Note: the PDK is modified. The flow below ran on IHP SG13G2 with a modified .lib file, in which the cells' delays, pin capacitances and power were randomly rescaled. The results are therefore not those of the original IHP SG13G2. The other PDK files (.lef, .gds, wire RC) are unchanged.

<file path="config.mk">
export PLATFORM = ihp-sg13g2
export DESIGN_NAME = div_signed_async
export DESIGN_NICKNAME = d
export VERILOG_FILES = /design/src/rtl/div_signed_async.sv
export SDC_FILE = /design/constraint.sdc
export NUM_CORES = 1
export LEC_CHECK = 0
export BUFFER_PORTS_ARGS = -buffer_cell sg13g2_buf_2
export CORE_AREA = 30 30 192 195
export DETAILED_ROUTE_END_ITERATION = 7
export DIE_AREA = 0 0 222 225
export GPL_TIMING_DRIVEN = 1
export HOLD_SLACK_MARGIN = 0.06
export LIB_FILES = /design/modified/sg13g2_stdcell_typ_1p20V_25C.lib
export SLEW_MARGIN = 0
export SYNTH_ARGS = -nofsm -noshare
export SYNTH_HDL_FRONTEND = slang
export SYNTH_SLANG_ARGS = --single-unit
</file>
<file path="constraint.sdc">
create_clock -name clk -period 3.7 [get_ports clk]
set_input_delay 0.37 -clock clk [delete_from_list [all_inputs] [get_ports clk]]
set_output_delay 0.37 -clock clk [all_outputs]
set_load 0.03 [all_outputs]
</file>
<file path="src/rtl/div_signed_async.sv">
// Sequential restoring signed divider, one quotient bit per enabled cycle; W+1 enabled cycles from accept to done.
// No backpressure: start is taken only when idle and en=1; en=0 freezes every register.
module div_signed_async #(
    parameter int M = 8,
    parameter int N = 6
) (
    input  logic             clk,
    input  logic             rst_n,
    input  logic             en,
    input  logic             start,
    input  logic [M+N-1:0]   a,
    input  logic [N-1:0]     b,
    output logic             busy,
    output logic             done,
    output logic [M+N-1:0]   q,
    output logic [N-1:0]     r,
    output logic             dz
);
    localparam int W  = M + N;
    localparam int CW = $clog2(W);

    typedef enum logic [1:0] {IDLE, CALC, FIX} state_t;

    state_t         state, state_nxt;
    logic [CW-1:0]  cnt;
    logic [N-1:0]   rem;
    logic [W-1:0]   dvd;
    logic [N:0]     bmag;
    logic           neg_q, neg_r, zero;

    logic           accept;
    logic [W-1:0]   a_mag;
    logic [N:0]     rem_sh;
    logic [N+1:0]   diff;
    logic           borrow;

    assign accept = en && start && (state == IDLE);
    assign busy   = (state != IDLE);

    // Magnitudes are taken unsigned, so -2^(W-1) maps cleanly to 2^(W-1).
    assign a_mag  = a[W-1] ? (~a + 1'b1) : a;
    assign rem_sh = {rem, dvd[W-1]};
    assign diff   = {1'b0, rem_sh} - {1'b0, bmag};
    assign borrow = diff[N+1];

    always_ff @(posedge clk or negedge rst_n) begin
        if (!rst_n) state <= IDLE;
        else        state <= state_nxt;
    end

    always_comb begin
        state_nxt = state;
        if (en) begin
            case (state)
                IDLE:    if (start) state_nxt = CALC;
                CALC:    if (cnt == '0) state_nxt = FIX;
                FIX:     state_nxt = IDLE;
                default: state_nxt = IDLE;
            endcase
        end
    end

    always_ff @(posedge clk or negedge rst_n) begin
        if (!rst_n) begin
            cnt   <= '0;
            rem   <= '0;
            dvd   <= '0;
            bmag  <= '0;
            neg_q <= 1'b0;
            neg_r <= 1'b0;
            zero  <= 1'b0;
            done  <= 1'b0;
            q     <= '0;
            r     <= '0;
            dz    <= 1'b0;
        end else begin
            done <= 1'b0;
            if (accept) begin
                dvd   <= a_mag;
                bmag  <= {1'b0, b[N-1] ? (~b + 1'b1) : b};
                neg_r <= a[W-1];
                neg_q <= a[W-1] ^ b[N-1];
                zero  <= (b == '0);
                rem   <= '0;
                cnt   <= CW'(W - 1);
            end else if (en && state == CALC) begin
                // A kept difference is always below |b|, so it fits in N bits.
                rem <= borrow ? N'(rem_sh) : N'(diff);
                dvd <= {dvd[W-2:0], ~borrow};
                if (cnt != '0) cnt <= cnt - 1'b1;
            end else if (en && state == FIX) begin
                q    <= zero ? '1 : (neg_q ? (~dvd + 1'b1) : dvd);
                r    <= zero ? '0 : (neg_r ? (~rem + 1'b1) : rem);
                dz   <= zero;
                done <= 1'b1;
            end
        end
    end
endmodule
</file>
<file path="ihp-sg13g2_excerpts/config.mk">
# From ihp-sg13g2/config.mk (excerpt)
# The design's config.mk overrides what is set with ?=.
export DONT_USE_CELLS += \
sg13g2_lgcp_1 \
sg13g2_sighold \
sg13g2_slgcp_1 \
sg13g2_dfrbp_2
export MIN_ROUTING_LAYER    ?= Metal2
export MAX_ROUTING_LAYER    ?= Metal5
</file>
<file path="ihp-sg13g2_excerpts/tech.lef">
# From ihp-sg13g2/lef/sg13g2_tech.lef (excerpt)
LAYER Metal2
  TYPE ROUTING ;
  DIRECTION VERTICAL ;
  PITCH 0.48 ;
  WIDTH 0.20 ;
END Metal2
LAYER Metal3
  TYPE ROUTING ;
  DIRECTION HORIZONTAL ;
  PITCH 0.42 ;
  WIDTH 0.20 ;
END Metal3
LAYER Metal4
  TYPE ROUTING ;
  DIRECTION VERTICAL ;
  PITCH 0.48 ;
  WIDTH 0.20 ;
END Metal4
LAYER Metal5
  TYPE ROUTING ;
  DIRECTION HORIZONTAL ;
  PITCH 0.42 ;
  WIDTH 0.20 ;
END Metal5
# From ihp-sg13g2/lef/sg13g2_stdcell.lef (excerpt)
SITE CoreSite
  CLASS CORE ;
  SIZE 0.48 BY 3.78 ;
END CoreSite
</file>
<file path="ihp-sg13g2_excerpts/setRC.tcl">
# From ihp-sg13g2/setRC.tcl (excerpt)
# kohm/um and pF/um, for estimates until the routed wires are extracted.
set_layer_rc -layer Metal2 -resistance 2.53519E-03 -capacitance 1.69121E-04
set_layer_rc -layer Metal3 -resistance 1.54329E-03 -capacitance 1.82832E-04
set_layer_rc -layer Metal4 -resistance 6.31424E-04 -capacitance 1.66454E-04
set_layer_rc -layer Metal5 -resistance 6.84051E-04 -capacitance 8.57431E-05
set_wire_rc -signal -resistance 2.07259E-03 -capacitance 1.73072E-04
set_wire_rc -clock -resistance 2.48603E-03 -capacitance 1.44812E-04
</file>
<file path="ihp-sg13g2_excerpts/modified/cells.lib">
/* modified .lib (not the original values) */
/* An excerpt, not the whole library; the values are the modified ones that the flow read. It holds,
   for a selection of cell families, the type with the most total area after synthesis of the first
   run. It also covers part of the worst setup path after synthesis of the first run. Delay tables
   are given for some arcs of that path, cut to the rows and columns near its slews and loads. Of an
   arc's conditions, only those that set its delay on the path are kept. The other tables are
   samples, cut to their first index points. Other cells, attributes and tables are omitted. */
/* /design/modified/sg13g2_stdcell_typ_1p20V_25C.lib (modified) */
library (sg13g2_stdcell_typ_1p20V_25C) {
  delay_model : table_lookup;
  capacitive_load_unit (1,pf);
  leakage_power_unit : "1pW";
  time_unit : "1ns";
  voltage_unit : "1V";
  input_threshold_pct_fall : 50;
  input_threshold_pct_rise : 50;
  nom_voltage : 1.2;
  output_threshold_pct_fall : 50;
  output_threshold_pct_rise : 50;
  slew_lower_threshold_pct_fall : 20;
  slew_lower_threshold_pct_rise : 20;
  slew_upper_threshold_pct_fall : 80;
  slew_upper_threshold_pct_rise : 80;
  power_lut_template (POWER_7x7ds1) {
    variable_1 : input_transition_time;
    variable_2 : total_output_net_capacitance;
  }
  lu_table_template (TIMING_DELAY_7x7ds1) {
    variable_1 : input_net_transition;
    variable_2 : total_output_net_capacitance;
  }
  power_lut_template (passive_POWER_7x1ds1) {
    variable_1 : input_transition_time;
  }
  cell (sg13g2_a21o_1) {
    area : 12.7008;
    pin (X) {
      direction : "output";
      function : "((A1*A2)+B1)";
      timing () {
        related_pin : "A1";
        timing_sense : positive_unate;
        timing_type : combinational;
        when : "!B1";
        cell_fall (TIMING_DELAY_7x7ds1) {
          index_1 ("0.0186, 0.0966");
          index_2 ("0.001, 0.0234");
          values ( \
            "0.168417, 0.284876", \
            "0.223103, 0.340801" \
          );
        }
      }
    }
    pin (A1) {
      direction : "input";
      capacitance : 0.002473;
    }
    pin (A2) {
      direction : "input";
      capacitance : 0.00255468;
    }
    pin (B1) {
      direction : "input";
      capacitance : 0.00239478;
    }
  }
  cell (sg13g2_a21o_2) {
    area : 14.5152;
    pin (X) {
      direction : "output";
      function : "((A1*A2)+B1)";
      timing () {
        related_pin : "A2";
        timing_sense : positive_unate;
        timing_type : combinational;
        when : "!B1";
        cell_fall (TIMING_DELAY_7x7ds1) {
          index_1 ("0.0186, 0.0966, 0.174, 0.3294");
          index_2 ("0.001, 0.0468");
          values ( \
            "0.230005, 0.371655", \
            "0.288673, 0.430431", \
            "0.332919, 0.477048", \
            "0.403777, 0.553753" \
          );
        }
      }
    }
    pin (A1) {
      direction : "input";
      capacitance : 0.00263784;
    }
    pin (A2) {
      direction : "input";
      capacitance : 0.00263207;
    }
    pin (B1) {
      direction : "input";
      capacitance : 0.00250116;
    }
  }
  cell (sg13g2_a221oi_1) {
    area : 14.5152;
    pin (Y) {
      direction : "output";
      function : "!((A1*A2)+(B1*B2)+C1)";
      timing () {
        related_pin : "B1";
        timing_sense : negative_unate;
        timing_type : combinational;
        when : "(A1 * !A2 * B2 * !C1)";
        cell_rise (TIMING_DELAY_7x7ds1) {
          index_1 ("0.0186, 0.0966");
          index_2 ("0.001, 0.0234");
          values ( \
            "0.174647, 0.542105", \
            "0.223452, 0.596489" \
          );
        }
      }
      timing () {
        related_pin : "B2";
        timing_sense : negative_unate;
        timing_type : combinational;
        when : "(A1 * !A2 * B1 * !C1)";
        cell_fall (TIMING_DELAY_7x7ds1) {
          index_1 ("0.0186, 0.0966");
          index_2 ("0.001, 0.0234, 0.039");
          values ( \
            "0.0912927, 0.264539, 0.38238", \
            "0.146412, 0.33328, 0.452041" \
          );
        }
      }
    }
    pin (A1) {
      direction : "input";
      capacitance : 0.00269956;
    }
    pin (A2) {
      direction : "input";
      capacitance : 0.00273225;
    }
    pin (B1) {
      direction : "input";
      capacitance : 0.00266132;
    }
    pin (B2) {
      direction : "input";
      capacitance : 0.00274874;
    }
    pin (C1) {
      direction : "input";
      capacitance : 0.00259887;
    }
  }
  cell (sg13g2_a22oi_1) {
    area : 10.8486;
    cell_leakage_power : 120.813;
    pin (Y) {
      direction : "output";
      function : "!((A1*A2)+(B1*B2))";
    }
    pin (A1) {
      direction : "input";
      capacitance : 0.00282429;
    }
    pin (A2) {
      direction : "input";
      capacitance : 0.00281708;
    }
    pin (B1) {
      direction : "input";
      capacitance : 0.00276446;
    }
    pin (B2) {
      direction : "input";
      capacitance : 0.002744;
    }
  }
  cell (sg13g2_and2_1) {
    area : 9.072;
    cell_leakage_power : 107.336;
    pin (X) {
      direction : "output";
      function : "(A*B)";
      timing () {
        related_pin : "A";
        timing_sense : positive_unate;
        timing_type : combinational;
        cell_rise (TIMING_DELAY_7x7ds1) {
          index_1 ("0.0186, 0.0966");
          index_2 ("0.001, 0.0234");
          values ( \
            "0.0709383, 0.144538", \
            "0.105381, 0.180022" \
          );
        }
      }
    }
    pin (A) {
      direction : "input";
      capacitance : 0.00269511;
    }
    pin (B) {
      direction : "input";
      capacitance : 0.00268829;
    }
  }
  cell (sg13g2_buf_1) {
    area : 7.2576;
    cell_leakage_power : 60.6744;
    pin (X) {
      direction : "output";
      function : "A";
    }
    pin (A) {
      direction : "input";
      capacitance : 0.00194652;
    }
  }
  cell (sg13g2_buf_16) {
    area : 45.36;
    pin (X) {
      direction : "output";
      function : "A";
      timing () {
        related_pin : "A";
        timing_sense : positive_unate;
        timing_type : combinational;
        cell_rise (TIMING_DELAY_7x7ds1) {
          index_1 ("0.0186, 0.0966, 0.174");
          index_2 ("0.001, 0.3744");
          values ( \
            "0.0677232, 0.15723", \
            "0.113268, 0.204219", \
            "0.142811, 0.236202" \
          );
        }
      }
    }
    pin (A) {
      direction : "input";
      capacitance : 0.0146629;
    }
  }
  cell (sg13g2_dfrbpq_1) {
    area : 48.9888;
    cell_leakage_power : 372.677;
    pin (Q) {
      direction : "output";
      function : "IQ";
      timing () {
        related_pin : "CLK";
        timing_sense : non_unate;
        timing_type : rising_edge;
        cell_rise (TIMING_DELAY_7x7ds1) {
          index_1 ("0.0186, 0.0966");
          index_2 ("0.001, 0.0234");
          values ( \
            "0.276672, 0.392154", \
            "0.343173, 0.459673" \
          );
        }
      }
    }
    pin (CLK) {
      direction : "input";
      capacitance : 0.00268659;
      internal_power () {
        rise_power (passive_POWER_7x1ds1) {
          index_1 ("0.0186, 0.0966");
          values ( \
            "0.0122619, 0.0118332" \
          );
        }
      }
    }
    pin (D) {
      direction : "input";
      capacitance : 0.00137703;
    }
    pin (RESET_B) {
      direction : "input";
      capacitance : 0.00493406;
    }
    ff (IQ,IQN) {
      clear : "RESET_B'";
      clocked_on : "CLK";
      next_state : "D";
    }
  }
  cell (sg13g2_inv_1) {
    area : 5.4432;
    cell_leakage_power : 34.6518;
    pin (Y) {
      direction : "output";
      function : "!(A)";
      timing () {
        related_pin : "A";
        timing_sense : negative_unate;
        timing_type : combinational;
        cell_rise (TIMING_DELAY_7x7ds1) {
          index_1 ("0.0186, 0.0966");
          index_2 ("0.001, 0.0234");
          values ( \
            "0.0257059, 0.106121", \
            "0.0497917, 0.159224" \
          );
        }
      }
    }
    pin (A) {
      direction : "input";
      capacitance : 0.00252336;
    }
  }
  cell (sg13g2_mux2_1) {
    area : 18.144;
    cell_leakage_power : 137.95;
    pin (X) {
      direction : "output";
      function : "(!S*A0)+(S*A1)";
      timing () {
        related_pin : "A0";
        timing_sense : positive_unate;
        timing_type : combinational;
        cell_rise (TIMING_DELAY_7x7ds1) {
          index_1 ("0.0186, 0.0966");
          index_2 ("0.001, 0.0234, 0.039");
          values ( \
            "0.118199, 0.223855, 0.290267", \
            "0.171331, 0.277485, 0.344041" \
          );
        }
      }
    }
    pin (A0) {
      direction : "input";
      capacitance : 0.00264152;
    }
    pin (A1) {
      direction : "input";
      capacitance : 0.00274038;
    }
    pin (S) {
      direction : "input";
      capacitance : 0.00479779;
    }
  }
  cell (sg13g2_nand2_1) {
    area : 7.2576;
    cell_leakage_power : 60.1217;
    pin (Y) {
      direction : "output";
      function : "!(A*B)";
      internal_power () {
        related_pin : "B";
        rise_power (POWER_7x7ds1) {
          index_1 ("0.0186, 0.0966, 0.174");
          index_2 ("0.001, 0.0234, 0.039");
          values ( \
            "0.00222505, 0.00239335, 0.00236519", \
            "0.00205104, 0.00223807, 0.002244", \
            "0.00218375, 0.00216773, 0.00221006" \
          );
        }
      }
    }
    pin (A) {
      direction : "input";
      capacitance : 0.00239532;
    }
    pin (B) {
      direction : "input";
      capacitance : 0.00247184;
    }
  }
  cell (sg13g2_nand2b_2) {
    area : 14.5152;
    pin (Y) {
      direction : "output";
      function : "!(!A_N*B)";
      timing () {
        related_pin : "A_N";
        timing_sense : positive_unate;
        timing_type : combinational;
        cell_rise (TIMING_DELAY_7x7ds1) {
          index_1 ("0.0186, 0.0966");
          index_2 ("0.001, 0.0468, 0.078");
          values ( \
            "0.0672214, 0.134868, 0.177971", \
            "0.106241, 0.174509, 0.217635" \
          );
        }
      }
    }
    pin (A_N) {
      direction : "input";
      capacitance : 0.00182573;
    }
    pin (B) {
      direction : "input";
      capacitance : 0.004661;
    }
  }
  cell (sg13g2_nor2b_1) {
    area : 9.072;
    cell_leakage_power : 61.2213;
    pin (Y) {
      direction : "output";
      function : "!(A+!B_N)";
      timing () {
        related_pin : "A";
        timing_sense : negative_unate;
        timing_type : combinational;
        cell_rise (TIMING_DELAY_7x7ds1) {
          index_1 ("0.0186, 0.0966, 0.174");
          index_2 ("0.001, 0.0234");
          values ( \
            "0.0526298, 0.250451", \
            "0.0867986, 0.303006", \
            "0.105218, 0.352835" \
          );
        }
      }
    }
    pin (A) {
      direction : "input";
      capacitance : 0.00333277;
    }
    pin (B_N) {
      direction : "input";
      capacitance : 0.00258316;
    }
  }
  cell (sg13g2_o21ai_1) {
    area : 9.072;
    cell_leakage_power : 54.4552;
    pin (Y) {
      direction : "output";
      function : "!((A1+A2)*B1)";
      timing () {
        related_pin : "A1";
        timing_sense : negative_unate;
        timing_type : combinational;
        cell_rise (TIMING_DELAY_7x7ds1) {
          index_1 ("0.0186, 0.0966, 0.174");
          index_2 ("0.001, 0.0234");
          values ( \
            "0.090236, 0.301896", \
            "0.12872, 0.345643", \
            "0.153743, 0.383083" \
          );
        }
      }
      internal_power () {
        related_pin : "B1";
        rise_power (POWER_7x7ds1) {
          index_1 ("0.0186, 0.0966");
          index_2 ("0.001, 0.0234, 0.039");
          values ( \
            "0.0017434, 0.00227209, 0.00226424", \
            "0.00158552, 0.00202911, 0.00206923" \
          );
        }
      }
    }
    pin (A1) {
      direction : "input";
      capacitance : 0.00316926;
    }
    pin (A2) {
      direction : "input";
      capacitance : 0.00314016;
    }
    pin (B1) {
      direction : "input";
      capacitance : 0.00301705;
    }
  }
  cell (sg13g2_or2_1) {
    area : 9.072;
    cell_leakage_power : 91.916;
    pin (X) {
      direction : "output";
      function : "(A+B)";
      timing () {
        related_pin : "A";
        timing_sense : positive_unate;
        timing_type : combinational;
        cell_rise (TIMING_DELAY_7x7ds1) {
          index_1 ("0.0186, 0.0966, 0.174");
          index_2 ("0.001, 0.0234");
          values ( \
            "0.062567, 0.135799", \
            "0.103819, 0.177631", \
            "0.130422, 0.205199" \
          );
        }
      }
    }
    pin (A) {
      direction : "input";
      capacitance : 0.00271563;
    }
    pin (B) {
      direction : "input";
      capacitance : 0.00252683;
    }
  }
  cell (sg13g2_xnor2_1) {
    area : 14.5152;
    cell_leakage_power : 165.552;
    pin (Y) {
      direction : "output";
      function : "!(A^B)";
      timing () {
        related_pin : "A";
        timing_sense : non_unate;
        timing_type : combinational;
        cell_rise (TIMING_DELAY_7x7ds1) {
          index_1 ("0.0186, 0.0966, 0.174");
          index_2 ("0.001, 0.0234, 0.039");
          values ( \
            "0.0582038, 0.199464, 0.295691", \
            "0.0876734, 0.233884, 0.330501", \
            "0.105981, 0.263613, 0.361064" \
          );
        }
      }
    }
    pin (A) {
      direction : "input";
      capacitance : 0.00466609;
    }
    pin (B) {
      direction : "input";
      capacitance : 0.0042233;
    }
  }
}
</file>
The following results are with the modified .lib, not the original.
# Cells and area after synthesis of the first run, for the excerpt's cell types
# cell count area_um2
set synth_cell_usage {}
lappend synth_cell_usage {dfrbpq_1 57 2792.4}
lappend synth_cell_usage {o21ai_1 55 499.0}
lappend synth_cell_usage {nand2_1 50 362.9}
lappend synth_cell_usage {xnor2_1 25 362.9}
lappend synth_cell_usage {mux2_1 12 217.7}
lappend synth_cell_usage {inv_1 36 196.0}
lappend synth_cell_usage {a22oi_1 16 173.6}
lappend synth_cell_usage {buf_1 22 159.7}
lappend synth_cell_usage {a221oi_1 7 101.6}
lappend synth_cell_usage {nor2b_1 11 99.8}
lappend synth_cell_usage {or2_1 11 99.8}
lappend synth_cell_usage {and2_1 5 45.4}
lappend synth_cell_usage {buf_16 1 45.4}
lappend synth_cell_usage {a21o_2 3 43.5}
lappend synth_cell_usage {a21o_1 3 38.1}
lappend synth_cell_usage {nand2b_2 1 14.5}
lappend synth_cell_usage {{types not in the excerpt (22)} 105 1177.5}
lappend synth_cell_usage {total 420 6429.6}

# Cell delays on the worst setup path before layout of the first run
# OpenSTA, ideal clock, no wires.
dict set report synth_path_start {
  path_type {register to register}
  launch_clock_arrival_ns 0.0000
}
# cell pins edges in_slew_ns load_pF cell_delay_ns
set synth_arcs {}
lappend synth_arcs {dfrbpq_1 {CLK -> Q} {rise -> rise} 0.0000 0.0149 0.3324}
lappend synth_arcs {buf_16 {A -> X} {rise -> rise} 0.1249 0.0187 0.1284}
lappend synth_arcs {nand2b_2 {A_N -> Y} {rise -> rise} 0.0289 0.0109 0.0870}
lappend synth_arcs {a221oi_1 {B2 -> Y} {rise -> fall} 0.0453 0.0026 0.1229}
lappend synth_arcs {a21o_2 {A2 -> X} {fall -> fall} 0.1254 0.0074 0.3250}
lappend synth_arcs {a21o_2 {A2 -> X} {fall -> fall} 0.0698 0.0052 0.2814}
lappend synth_arcs {a21o_1 {A1 -> X} {fall -> fall} 0.0625 0.0027 0.2079}
lappend synth_arcs {a221oi_1 {B1 -> Y} {fall -> rise} 0.0497 0.0014 0.2002}
dict set report synth_path_end {
  arrival_ns 1.6852
  required_time_ns 3.4102
  path_slack_ns 1.7250
}

The following results are with the modified .lib, not the original.
==> results of run 1 <==
-- cell families (layout without fill, tap and decap cells) --
family / count (synthesis) / count (layout) / synth area share, %
AOI/OAI and AO/OA: 93 / 93 / 14.6
xor gates and xnor gates: 38 / 38 / 8.58
buffers and inverters: 72 / 138 / 8.86
DFF: 57 / 57 / 43.4
muxes: 12 / 12 / 3.39
and+or+nand+nor: 148 / 148 / 21.2
-- where the power goes --
group | total [uW] | switching [uW] | internal [uW]
combinational | 962 | 476 | 486
clock | 1040 | 213 | 830
sequential | 1420 | 138 | 1280
-- worst max-delay path, delay by kind of cell (launching register included) --
kind	cells	cell delay, ns
muxes	1	0.32
and+or+nand+nor	3	0.60
AOI/OAI and AO/OA	2	0.59
DFF	1	0.40
-- worst max-delay path by stage --
stage | slack (ns) | endpoint | start
floorplan | 1.72 | rem[4]$_DFFE_PN0P_ | dvd[13]$_DFFE_PN0P_
global placement | 1.57 | rem[0]$_DFFE_PN0P_ | dvd[13]$_DFFE_PN0P_
detailed placement | 1.55 | rem[0]$_DFFE_PN0P_ | dvd[13]$_DFFE_PN0P_
CTS | 1.53 | rem[0]$_DFFE_PN0P_ | dvd[13]$_DFFE_PN0P_
global route | 1.34 | rem[0]$_DFFE_PN0P_ | dvd[13]$_DFFE_PN0P_
finish | 1.57 | rem[0]$_DFFE_PN0P_ | dvd[13]$_DFFE_PN0P_
-- metal layers --
layer	track usage, %	routed length (um)
Metal3	5.34	5140
Metal5	0	1
Metal2	8.66	6820
Metal4	0	231
-- cells in the final DEF, fill, tap and decap left out --
master	synthesis	routed
nand2b_1	12	12
nand2_1	50	50
nor4_2	2	2
or3_1	2	2
a21oi_1	9	9
xnor2_1	25	25
inv_2	1	1
and3_2	1	1
or2_1	11	11
buf_1	22	31
xor2_1	13	13
nor3_2	1	1
and4_1	1	1
inv_1	36	43
nor4_1	5	5
o21ai_1	55	55
nor2b_2	1	1
buf_16	1	16
and2_1	5	5
nor2b_1	11	11
nand4_1	6	6
or4_1	2	2
nor2_2	1	1
a21o_1	3	3
a21o_2	3	3
dfrbpq_1	57	57
a221oi_1	7	7
a22oi_1	16	16
and3_1	2	2
nand3b_1	7	7
nand2b_2	1	1
buf_2	4	46
buf_8	1	1
nand3_1	10	10
nor2_1	8	8
nor3_1	9	9
mux2_1	12	12
-- per-stage QoR --
stage	setup WS [ns]	hold WS, ns	std cells	cell area (um2)
detailed placement	1.55	0.453	462	6710
floorplan	1.72	0.446	420	6430
global route	1.34	0.300	486	7490
finish	1.57	0.330	486	7490
CTS	1.53	0.308	486	7490
global placement	1.57	0.445	462	6710
-- sequential cells by signal, indices dropped and copies added (netlist names) --
| signal | count |
|---|---|
| rem | 6 |
| done | 1 |
| neg_q | 1 |
| r | 6 |
| dz | 1 |
| state | 2 |
| q | 14 |
| neg_r | 1 |
| zero | 1 |
| dvd | 14 |
| bmag | 6 |
| cnt | 4 |
-- final cells by class --
cell class,count,area [um2]
multi-input cells,291,3070
clock inverters,7,38.1
repair buffers,77,642
inverters,37,203
clock buffers,17,749
flip-flops and latches,57,2790
fillers,1803,18800
==> reports/metrics.cfg, run 1 <==
[run_status]
status = complete, but fails checks
violations = max-fanout violations

[flow_run]
maxCapViolations = 0

[grt]
grt_max_degree = 17
grt_pass1_vias = 2934
grt_pass1_wl_mm = 19.3
grt_use_total_pct = 3.42
grt_overflow = 0
antenna_found_initial = 0

[clock_network]
cts_tree = built
cts_root_buf = buf_8
cts_resized = 0
clk_path_buf_depth = 2
cts_buffers = 17
cts_htree_levels = 4
ctsHoldBuffers = 0
clk_pin_slew_worst_paths_ns = 0.03
clk_latency_ns = 0.34
cts.sinks = 57
postCtsSetupRepairBufs = 0

[sta]
worstMarginPinSlew_ns = 0.442
post-route-period-util_pct = 57.6
period_needed_ns = 2.13
setup_viol_count_final = 0
timing.setup.tns_ns = 0
slew_violations = 0
drv_fanout = 1
final_hold_viol_count = 0
skew_ns = 0.00227
max_freq_mhz = 469
max-slew-margin-rel_pct = 82.4
rsz0062_at_grt = false

[worst_setup_path]
rr_endpoint = rem[0]$_DFFE_PN0P_
r2r-start = dvd[13]$_DFFE_PN0P_
arrival_ns = 2.25
rrSetupSlack_ns = 1.57
cp-end-kind = flip-flop
crit_chain = nand2b_2 -> a221oi_1 -> a21o_2 -> nand4_1 -> mux2_1 -> nand4_1
cp_max_fo = 7
slowest_delay_ns = 0.40
cp-start-kind = flip-flop
crit_type = flip-flop to flip-flop
cp.required_ns = 3.81
crit_top_cell = nand4_1
crit_path_top_delay_cell = dfrbpq_1
reg2regPathDepth = 6

[placed_design]
io_buffers = 46
dp_hpwl_mm = 9.85
place.gp.congestion = 0.485

[floorplan]
dieWidth_um = 222
coreArea_um2 = 26300
die_area_um2 = 50000
io_pins = 47
taps = 0
die-height_um = 225
initial_core_util_pct = 24.5
core.rowCount = 43

[hold_path]
hold_depth = 3
worstHoldStart = b[4]
hold_class = primary input to flip-flop
holdPathEnd = bmag[5]$_DFFE_PN0P_

[route]
route.detailed.drc = 0
routed_via_density = 5.94
wl_per_cell_um = 25.1
vias = 2888
drtPass1Iterations = 4
first_iter_violations = 120
ant_nets = 0
wirelength_mm = 12.2

[synth]
synth.distinct_cells = 38
synth_area_leaders = dfrbpq_1 43%, o21ai_1 7.8%, nand2_1 5.6%
synth_top_area_cell = dfrbpq_1
synthesis.area_um2 = 6430
syn_avg_cell_area_um2 = 15.3
synth_cells = 420
synth.top_cell.area_share_pct = 43.4
yosys_warnings = 1
synth-main-ff-cell = dfrbpq_1
syn_nets = 444
ys_top_cells_by_count = 57 x dfrbpq_1, 55 x o21ai_1, 50 x nand2_1, 36 x inv_1, 25 x xnor2_1
yosysMostFrequentCell = dfrbpq_1
seq_area_frac_synth_pct = 43.4
ys_seq_elements = 57

[power_and_ir_drop]
leakage_uw = 0.810
power_density_nw_per_um2 = 457
vdd_drop_max_v = 0.00862
total_power_uw = 3420

[final_layout]
n_antenna_cell = 0
synthToLayoutAreaGrowth_pct = 16.5
drive_gt1_share_pct = 15.2
fin_util_pct = 28.5
final_nets = 505

Note: power is estimated with default switching activity, not from simulation.
==> run 2, diff against run 1 <==
==> constraint.sdc (replaced) <==
create_clock -name clk -period 1.8 [get_ports clk]
set_input_delay 0.18 -clock clk [delete_from_list [all_inputs] [get_ports clk]]
set_output_delay 0.18 -clock clk [all_outputs]
set_load 0.03 [all_outputs]
The following results are with the modified .lib, not the original.
==> run 2 against run 1 <==
  * The run ends with max-fanout violations, negative setup slack unresolved
  * Wire length is 9.9% higher
  * Worst hold slack worse by 0.20 ns
  * Register-to-register slack worse by 1.7 ns
  * Power is 120% higher
  * Combinational power grew to 2.5 times the previous value
==> reports/metrics.cfg, run 2 (same netlist as run 1, synthesis figures left out) <==
[final_layout]
final_nets = 558
top_regs = dvd x14, q x14
fin_util_pct = 30.5
final_common_cell = buf_1
n_antenna_cell = 0
finalInstanceArea_um2 = 8020
synthToLayoutAreaGrowth_pct = 24.7
most-common-layout-cells = 82 x buf_1, 55 x o21ai_1, 55 x buf_2, 54 x dfrbpq_1, 50 x nand2_1
drive_gt1_share_pct = 17.0

[worst_setup_path]
cp-end-kind = flip-flop
cp.buffers_inverters = 0
crit_top_cell = a221oi_1
crit_family = compound AO/OA/AOI/OAI gates
crit_chain = nand2b_2 -> a221oi_1 -> a21o_2 -> a21o_2 -> a221oi_1 -> a221oi_1
cp.required_ns = 1.84
cp-start-kind = flip-flop
arrival_ns = 1.99
crit_path_top_delay_cell = dfrbpq_2
cp_max_fo = 4
slowest_delay_ns = 0.33
crit_type = flip-flop to flip-flop

[flow_run]
maxCapViolations = 0

[grt]
grt_max_degree = 17
use_metal3_pct = 5.64
grt_use_total_pct = 3.64
grt_pass1_vias = 3162
grt_overflow = 0
grt_pass1_wl_mm = 20.6
busiest_layer = Metal2
gr-usage-metal4_pct = 0
grtUsagemetal2_pct = 9.27
antenna_found_initial = 0

[sta]
max-slew-margin-rel_pct = 83.1
period_needed_ns = 1.95
setup_viol_count_final = 6
worstMarginPinSlew_ns = 0.425
layout_setup_ws_ns = -0.145
post-route-period-util_pct = 108
slew_violations = 0
drv_fanout = 1
rsz0062_at_grt = true
final_hold_viol_count = 0
skew_ns = 0.00603
max_freq_mhz = 514

[clock_network]
cts_htree_levels = 4
clk_pin_slew_worst_paths_ns = 0.03
cts_root_buf = buf_8
clk_latency_ns = 0.34
cts_tree = built
cts_buffers = 17
clk_path_buf_depth = 2
cts.sinks = 57

[floorplan]
coreArea_um2 = 26300
die_area_um2 = 50000
io_pins = 47
dieWidth_um = 222
taps = 0
initial_core_util_pct = 24.5
core.rowCount = 43
die-height_um = 225

[power_and_ir_drop]
switching_share_pct = 24.8
leakage_uw = 0.792
vdd_drop_max_v = 0.0174
power_density_nw_per_um2 = 936
p_int_uw = 5640
seq_power_share_pct = 38.0
power.switching_uw = 1860
combPwrFrac_pct = 32.1
clockPowerShare_pct = 29.9

[route]
wl_per_cell_um = 24.5
vias = 3101
route.detailed.drc = 0
wl_metal3_mm = 5.60
routed_via_density = 5.67
dr_wl_metal4_um = 199
wirelength_mm = 13.4
first_iter_violations = 130
ant_nets = 0
wl_metal2_mm = 7.60
drtPass1Iterations = 4

[run_status]
status = complete, but fails checks
violations = max-fanout violations, negative setup slack

[placed_design]
place.gp.congestion = 0.484
dp_hpwl_mm = 10.7
placed_cell_area_um2 = 7070
io_buffers = 46
place_ws_ns = -0.127

[hold_path]
hold_class = primary input to flip-flop

-- run 2: metrics by stage --
step / power (uW) / setup TNS [ns] / std cells / hold slack, ns
6_report: 7500 / -0.548 / 547 / 0.131
5_1_grt: 7860 / -0.933 / 547 / 0.143
4_1_cts: 7480 / -0.334 / 544 / 0.125
3_5_place_dp: 5150 / -0.141 / 510 / 0.451
3_3_place_gp: 5120 / -0.112 / 510 / 0.446
2_1_floorplan: 4540 / -0.150 / 420 / 0.352
-- run 2: cell type report --
cell class,instances,area (um2)
clock buffers,25,807
clock inverters,7,38.1
fillers,1780,18300
inverters,37,203
multi-input cells,291,3110
flip-flops and latches,57,2800
repair buffers,130,1060
-- run 2: layer usage --
metal / vias up / part of all wire [%]
Metal5: - / 0
Metal1: 1701 / -
Metal3: 31 / 42
Metal4: 0 / 1.5
Metal2: 1369 / 57
-- run 2: power groups by stage --
stage,clock network [uW],logic (uW),registers [uW]
after floorplan,0,1600,2940
after global placement,0,2270,2860
after detailed placement,0,2290,2870
after CTS,2270,2360,2850
after global routing,2330,2630,2900
final,2240,2410,2850
-- run 2: tightest hold or removal path: stages --
cell and delay (ns):
buf_2 0.08, nand3b_1 0.08, o21ai_1 0.07
-- run 2: final timing paths --
path,startpoint,end,slack [ns],depth (start not counted)
min in group asynchronous,rst_n,cnt[1]$_DFFE_PN0P_,0.18,1
setup / recovery,dvd[13]$_DFFE_PN0P_,rem[4]$_DFFE_PN0P_,-0.15,6
hold reg to reg,r[0]$_DFFE_PN0P_,r[0]$_DFFE_PN0P_,0.48,2
setup reg to reg,dvd[13]$_DFFE_PN0P_,rem[4]$_DFFE_PN0P_,-0.15,6
max in group asynchronous,rst_n,r[1]$_DFFE_PN0P_,0.99,3
hold / removal,b[4],bmag[5]$_DFFE_PN0P_,0.13,3
-- run 2: repair_timing --
| action | CTS | global route |
|---|---|---|
| gates resized for setup | 4 | 6 |
| hold endpoints to repair | 0 | 0 |
| hold buffers | 0 | 0 |
| endpoints found under the setup margin | 3 | 12 |
| setup buffers | 2 | 4 |
| pin swaps | 3 | 7 |
==> run 3, diff against run 2 <==
--- a/config.mk
+++ b/config.mk
@@ -12,6 +12,7 @@
 export GPL_TIMING_DRIVEN = 1
 export HOLD_SLACK_MARGIN = 0.06
 export LIB_FILES = /design/modified/sg13g2_stdcell_typ_1p20V_25C.lib
+export PLACE_DENSITY = 0.41
 export SLEW_MARGIN = 0
 export SYNTH_ARGS = -nofsm -noshare
 export SYNTH_HDL_FRONTEND = slang
The following results are with the modified .lib, not the original.
==> run 3 against run 2 <==
  * The flow still finishes with violations (max-fanout violations, negative setup slack)
  * Combinational power is 2% lower
  * Cell count is 0.73% higher
  * Count of clock-buffer cells in the layout stayed put
  * Critical endpoint is now rem[2]$_DFFE_PN0P_
  * Highest routed layer unchanged
==> reports/metrics.cfg, run 3 (same netlist as run 1, synthesis figures left out) <==
[route]
wl_metal3_mm = 6.56
wirelength_mm = 14.5
drtPass1Iterations = 4
dr_wl_metal4_um = 83
ant_nets = 0
wl_metal2_mm = 7.85
wl_per_cell_um = 26.3
vias = 3080
first_iter_violations = 127
routed_via_density = 5.59
route.detailed.drc = 0

[worst_setup_path]
cp.required_ns = 1.92
crit_path_top_delay_cell = dfrbpq_2
arrival_ns = 2.09
crit_family = compound AO/OA/AOI/OAI gates
crit_type = flip-flop to flip-flop
cp_max_fo = 4
rrSetupSlack_ns = -0.16
slowest_delay_ns = 0.33
cp.buffers_inverters = 3
crit_top_cell = buf_2
cp-start-kind = flip-flop
cp-end-kind = flip-flop
crit_chain = nand2b_2 -> a221oi_1 -> a21o_2 -> buf_1 -> nand4_1 -> buf_2 -> buf_2 -> mux2_1 -> nand2_1

[floorplan]
die_area_um2 = 50000
io_pins = 47
core.rowCount = 43
coreArea_um2 = 26300
die-height_um = 225
taps = 0
initial_core_util_pct = 24.5
dieWidth_um = 222

[final_layout]
final_nets = 562
synthToLayoutAreaGrowth_pct = 25.4
drive_gt1_share_pct = 18.5
finalInstanceArea_um2 = 8060
final_cells = 551
regArea_um2 = 2800
top_regs = dvd x14, q x14
final_common_cell = buf_1
most-common-layout-cells = 81 x buf_1, 60 x buf_2, 55 x o21ai_1, 51 x dfrbpq_1, 50 x nand2_1
n_fill_cell = 1790
multi_input_area_um2 = 3110
n_antenna_cell = 0

[clock_network]
cts_buffers = 17
cts_tree = built
cts_htree_levels = 4
cts.sinks = 57
clk_path_buf_depth = 2
clk_latency_ns = 0.35
cts_root_buf = buf_8
clk_pin_slew_worst_paths_ns = 0.03

[run_status]
status = complete, but fails checks
violations = max-fanout violations, negative setup slack

[sta]
worstMarginPinSlew_ns = 0.440
hold-worst-slack_ns = 0.132
skew_ns = 0.0109
max_freq_mhz = 509
layout_setup_ws_ns = -0.165
timing.setup.tns_ns = -0.656
slew_violations = 0
rsz0062_at_grt = true
final_hold_viol_count = 0
setup_viol_count_final = 6
period_needed_ns = 1.96
drv_fanout = 1
max-slew-margin-rel_pct = 82.5
post-route-period-util_pct = 109

[placed_design]
place.gp.congestion = 0.489
placedCellCount = 514
io_buffers = 46
placed_cell_area_um2 = 7110
dp_hpwl_mm = 11.7

[grt]
use_metal3_pct = 6.75
grtUsagemetal2_pct = 9.66
grt_overflow = 0
grt_pass1_wl_mm = 22.6
gr-usage-metal4_pct = 0
busiest_layer = Metal2
antenna_found_initial = 0
grt_max_degree = 17
grt_pass1_vias = 3388
grt_use_total_pct = 4.04

[power_and_ir_drop]
leakage_uw = 0.787
power_density_nw_per_um2 = 931
vdd_drop_max_v = 0.0119

[flow_run]
maxCapViolations = 0

[hold_path]
hold_class = primary input to flip-flop

==> run 3: cell count changes in the layout (fill, tap and decap cells not counted), sizes merged <==
cell  change
buf       +4
==> run 3: per-stage QoR <==
step                      worst slack, ns  power, uW  util (%)
after CTS                          -0.115       7490      30.4
after floorplan                    -0.105       4540         -
after detailed placement           -0.119       5170      27.0
final                              -0.165       7500      30.7
after global placement            -0.0837       5150      27.0
after global routing               -0.291       7940      30.7
==> run 3: where the power goes <==
group	internal, uW	switching [uW]
Combinational	1240	1130
Sequential	2640	231
Clock	1770	487
==> run 3: worst paths after layout <==
check / start / to / cells past startpoint
max: dvd[13]$_DFFE_PN0P_ / rem[2]$_DFFE_PN0P_ / 9
min: a[4] / dvd[4]$_DFFE_PN0P_ / 3
max reg2reg: dvd[13]$_DFFE_PN0P_ / rem[2]$_DFFE_PN0P_ / 9
min reg2reg: r[0]$_DFFE_PN0P_ / r[0]$_DFFE_PN0P_ / 2
max in group asynchronous: rst_n / dz$_DFFE_PN0P_ / 3
min in group asynchronous: rst_n / rem[1]$_DFFE_PN0P_ / 1
==> run 3: worst min-delay path: cells and delay by family <==
family                    cells  cell delay, ns
AOI/OAI and AO/OA             1            0.07
xor gates and xnor gates      1            0.09
buffers and inverters         1            0.08
==> run 3: cell type report <==
type,count,share of cell area [%]
clock buffers,25,10.0
clock inverters,7,0.473
inverters,37,2.52
multi-input cells,291,38.6
flip-flops and latches,57,34.8
repair buffers,134,13.6
==> run 3: repair_timing <==
| action | CTS | global route |
|---|---|---|
| resized for setup | 6 | 12 |
| hold buffers | 0 | 0 |
| endpoints found under the setup margin | 5 | 13 |
| pin swaps | 2 | 14 |
| setup buffers | 0 | 5 |
| gates cloned | 0 | 0 |
==> run 3: layer usage <==
layer,up-vias,share of wire (%)
Metal3,18,45
Metal4,0,0.57
Metal2,1356,54
Metal5,-,0
Metal1,1706,-
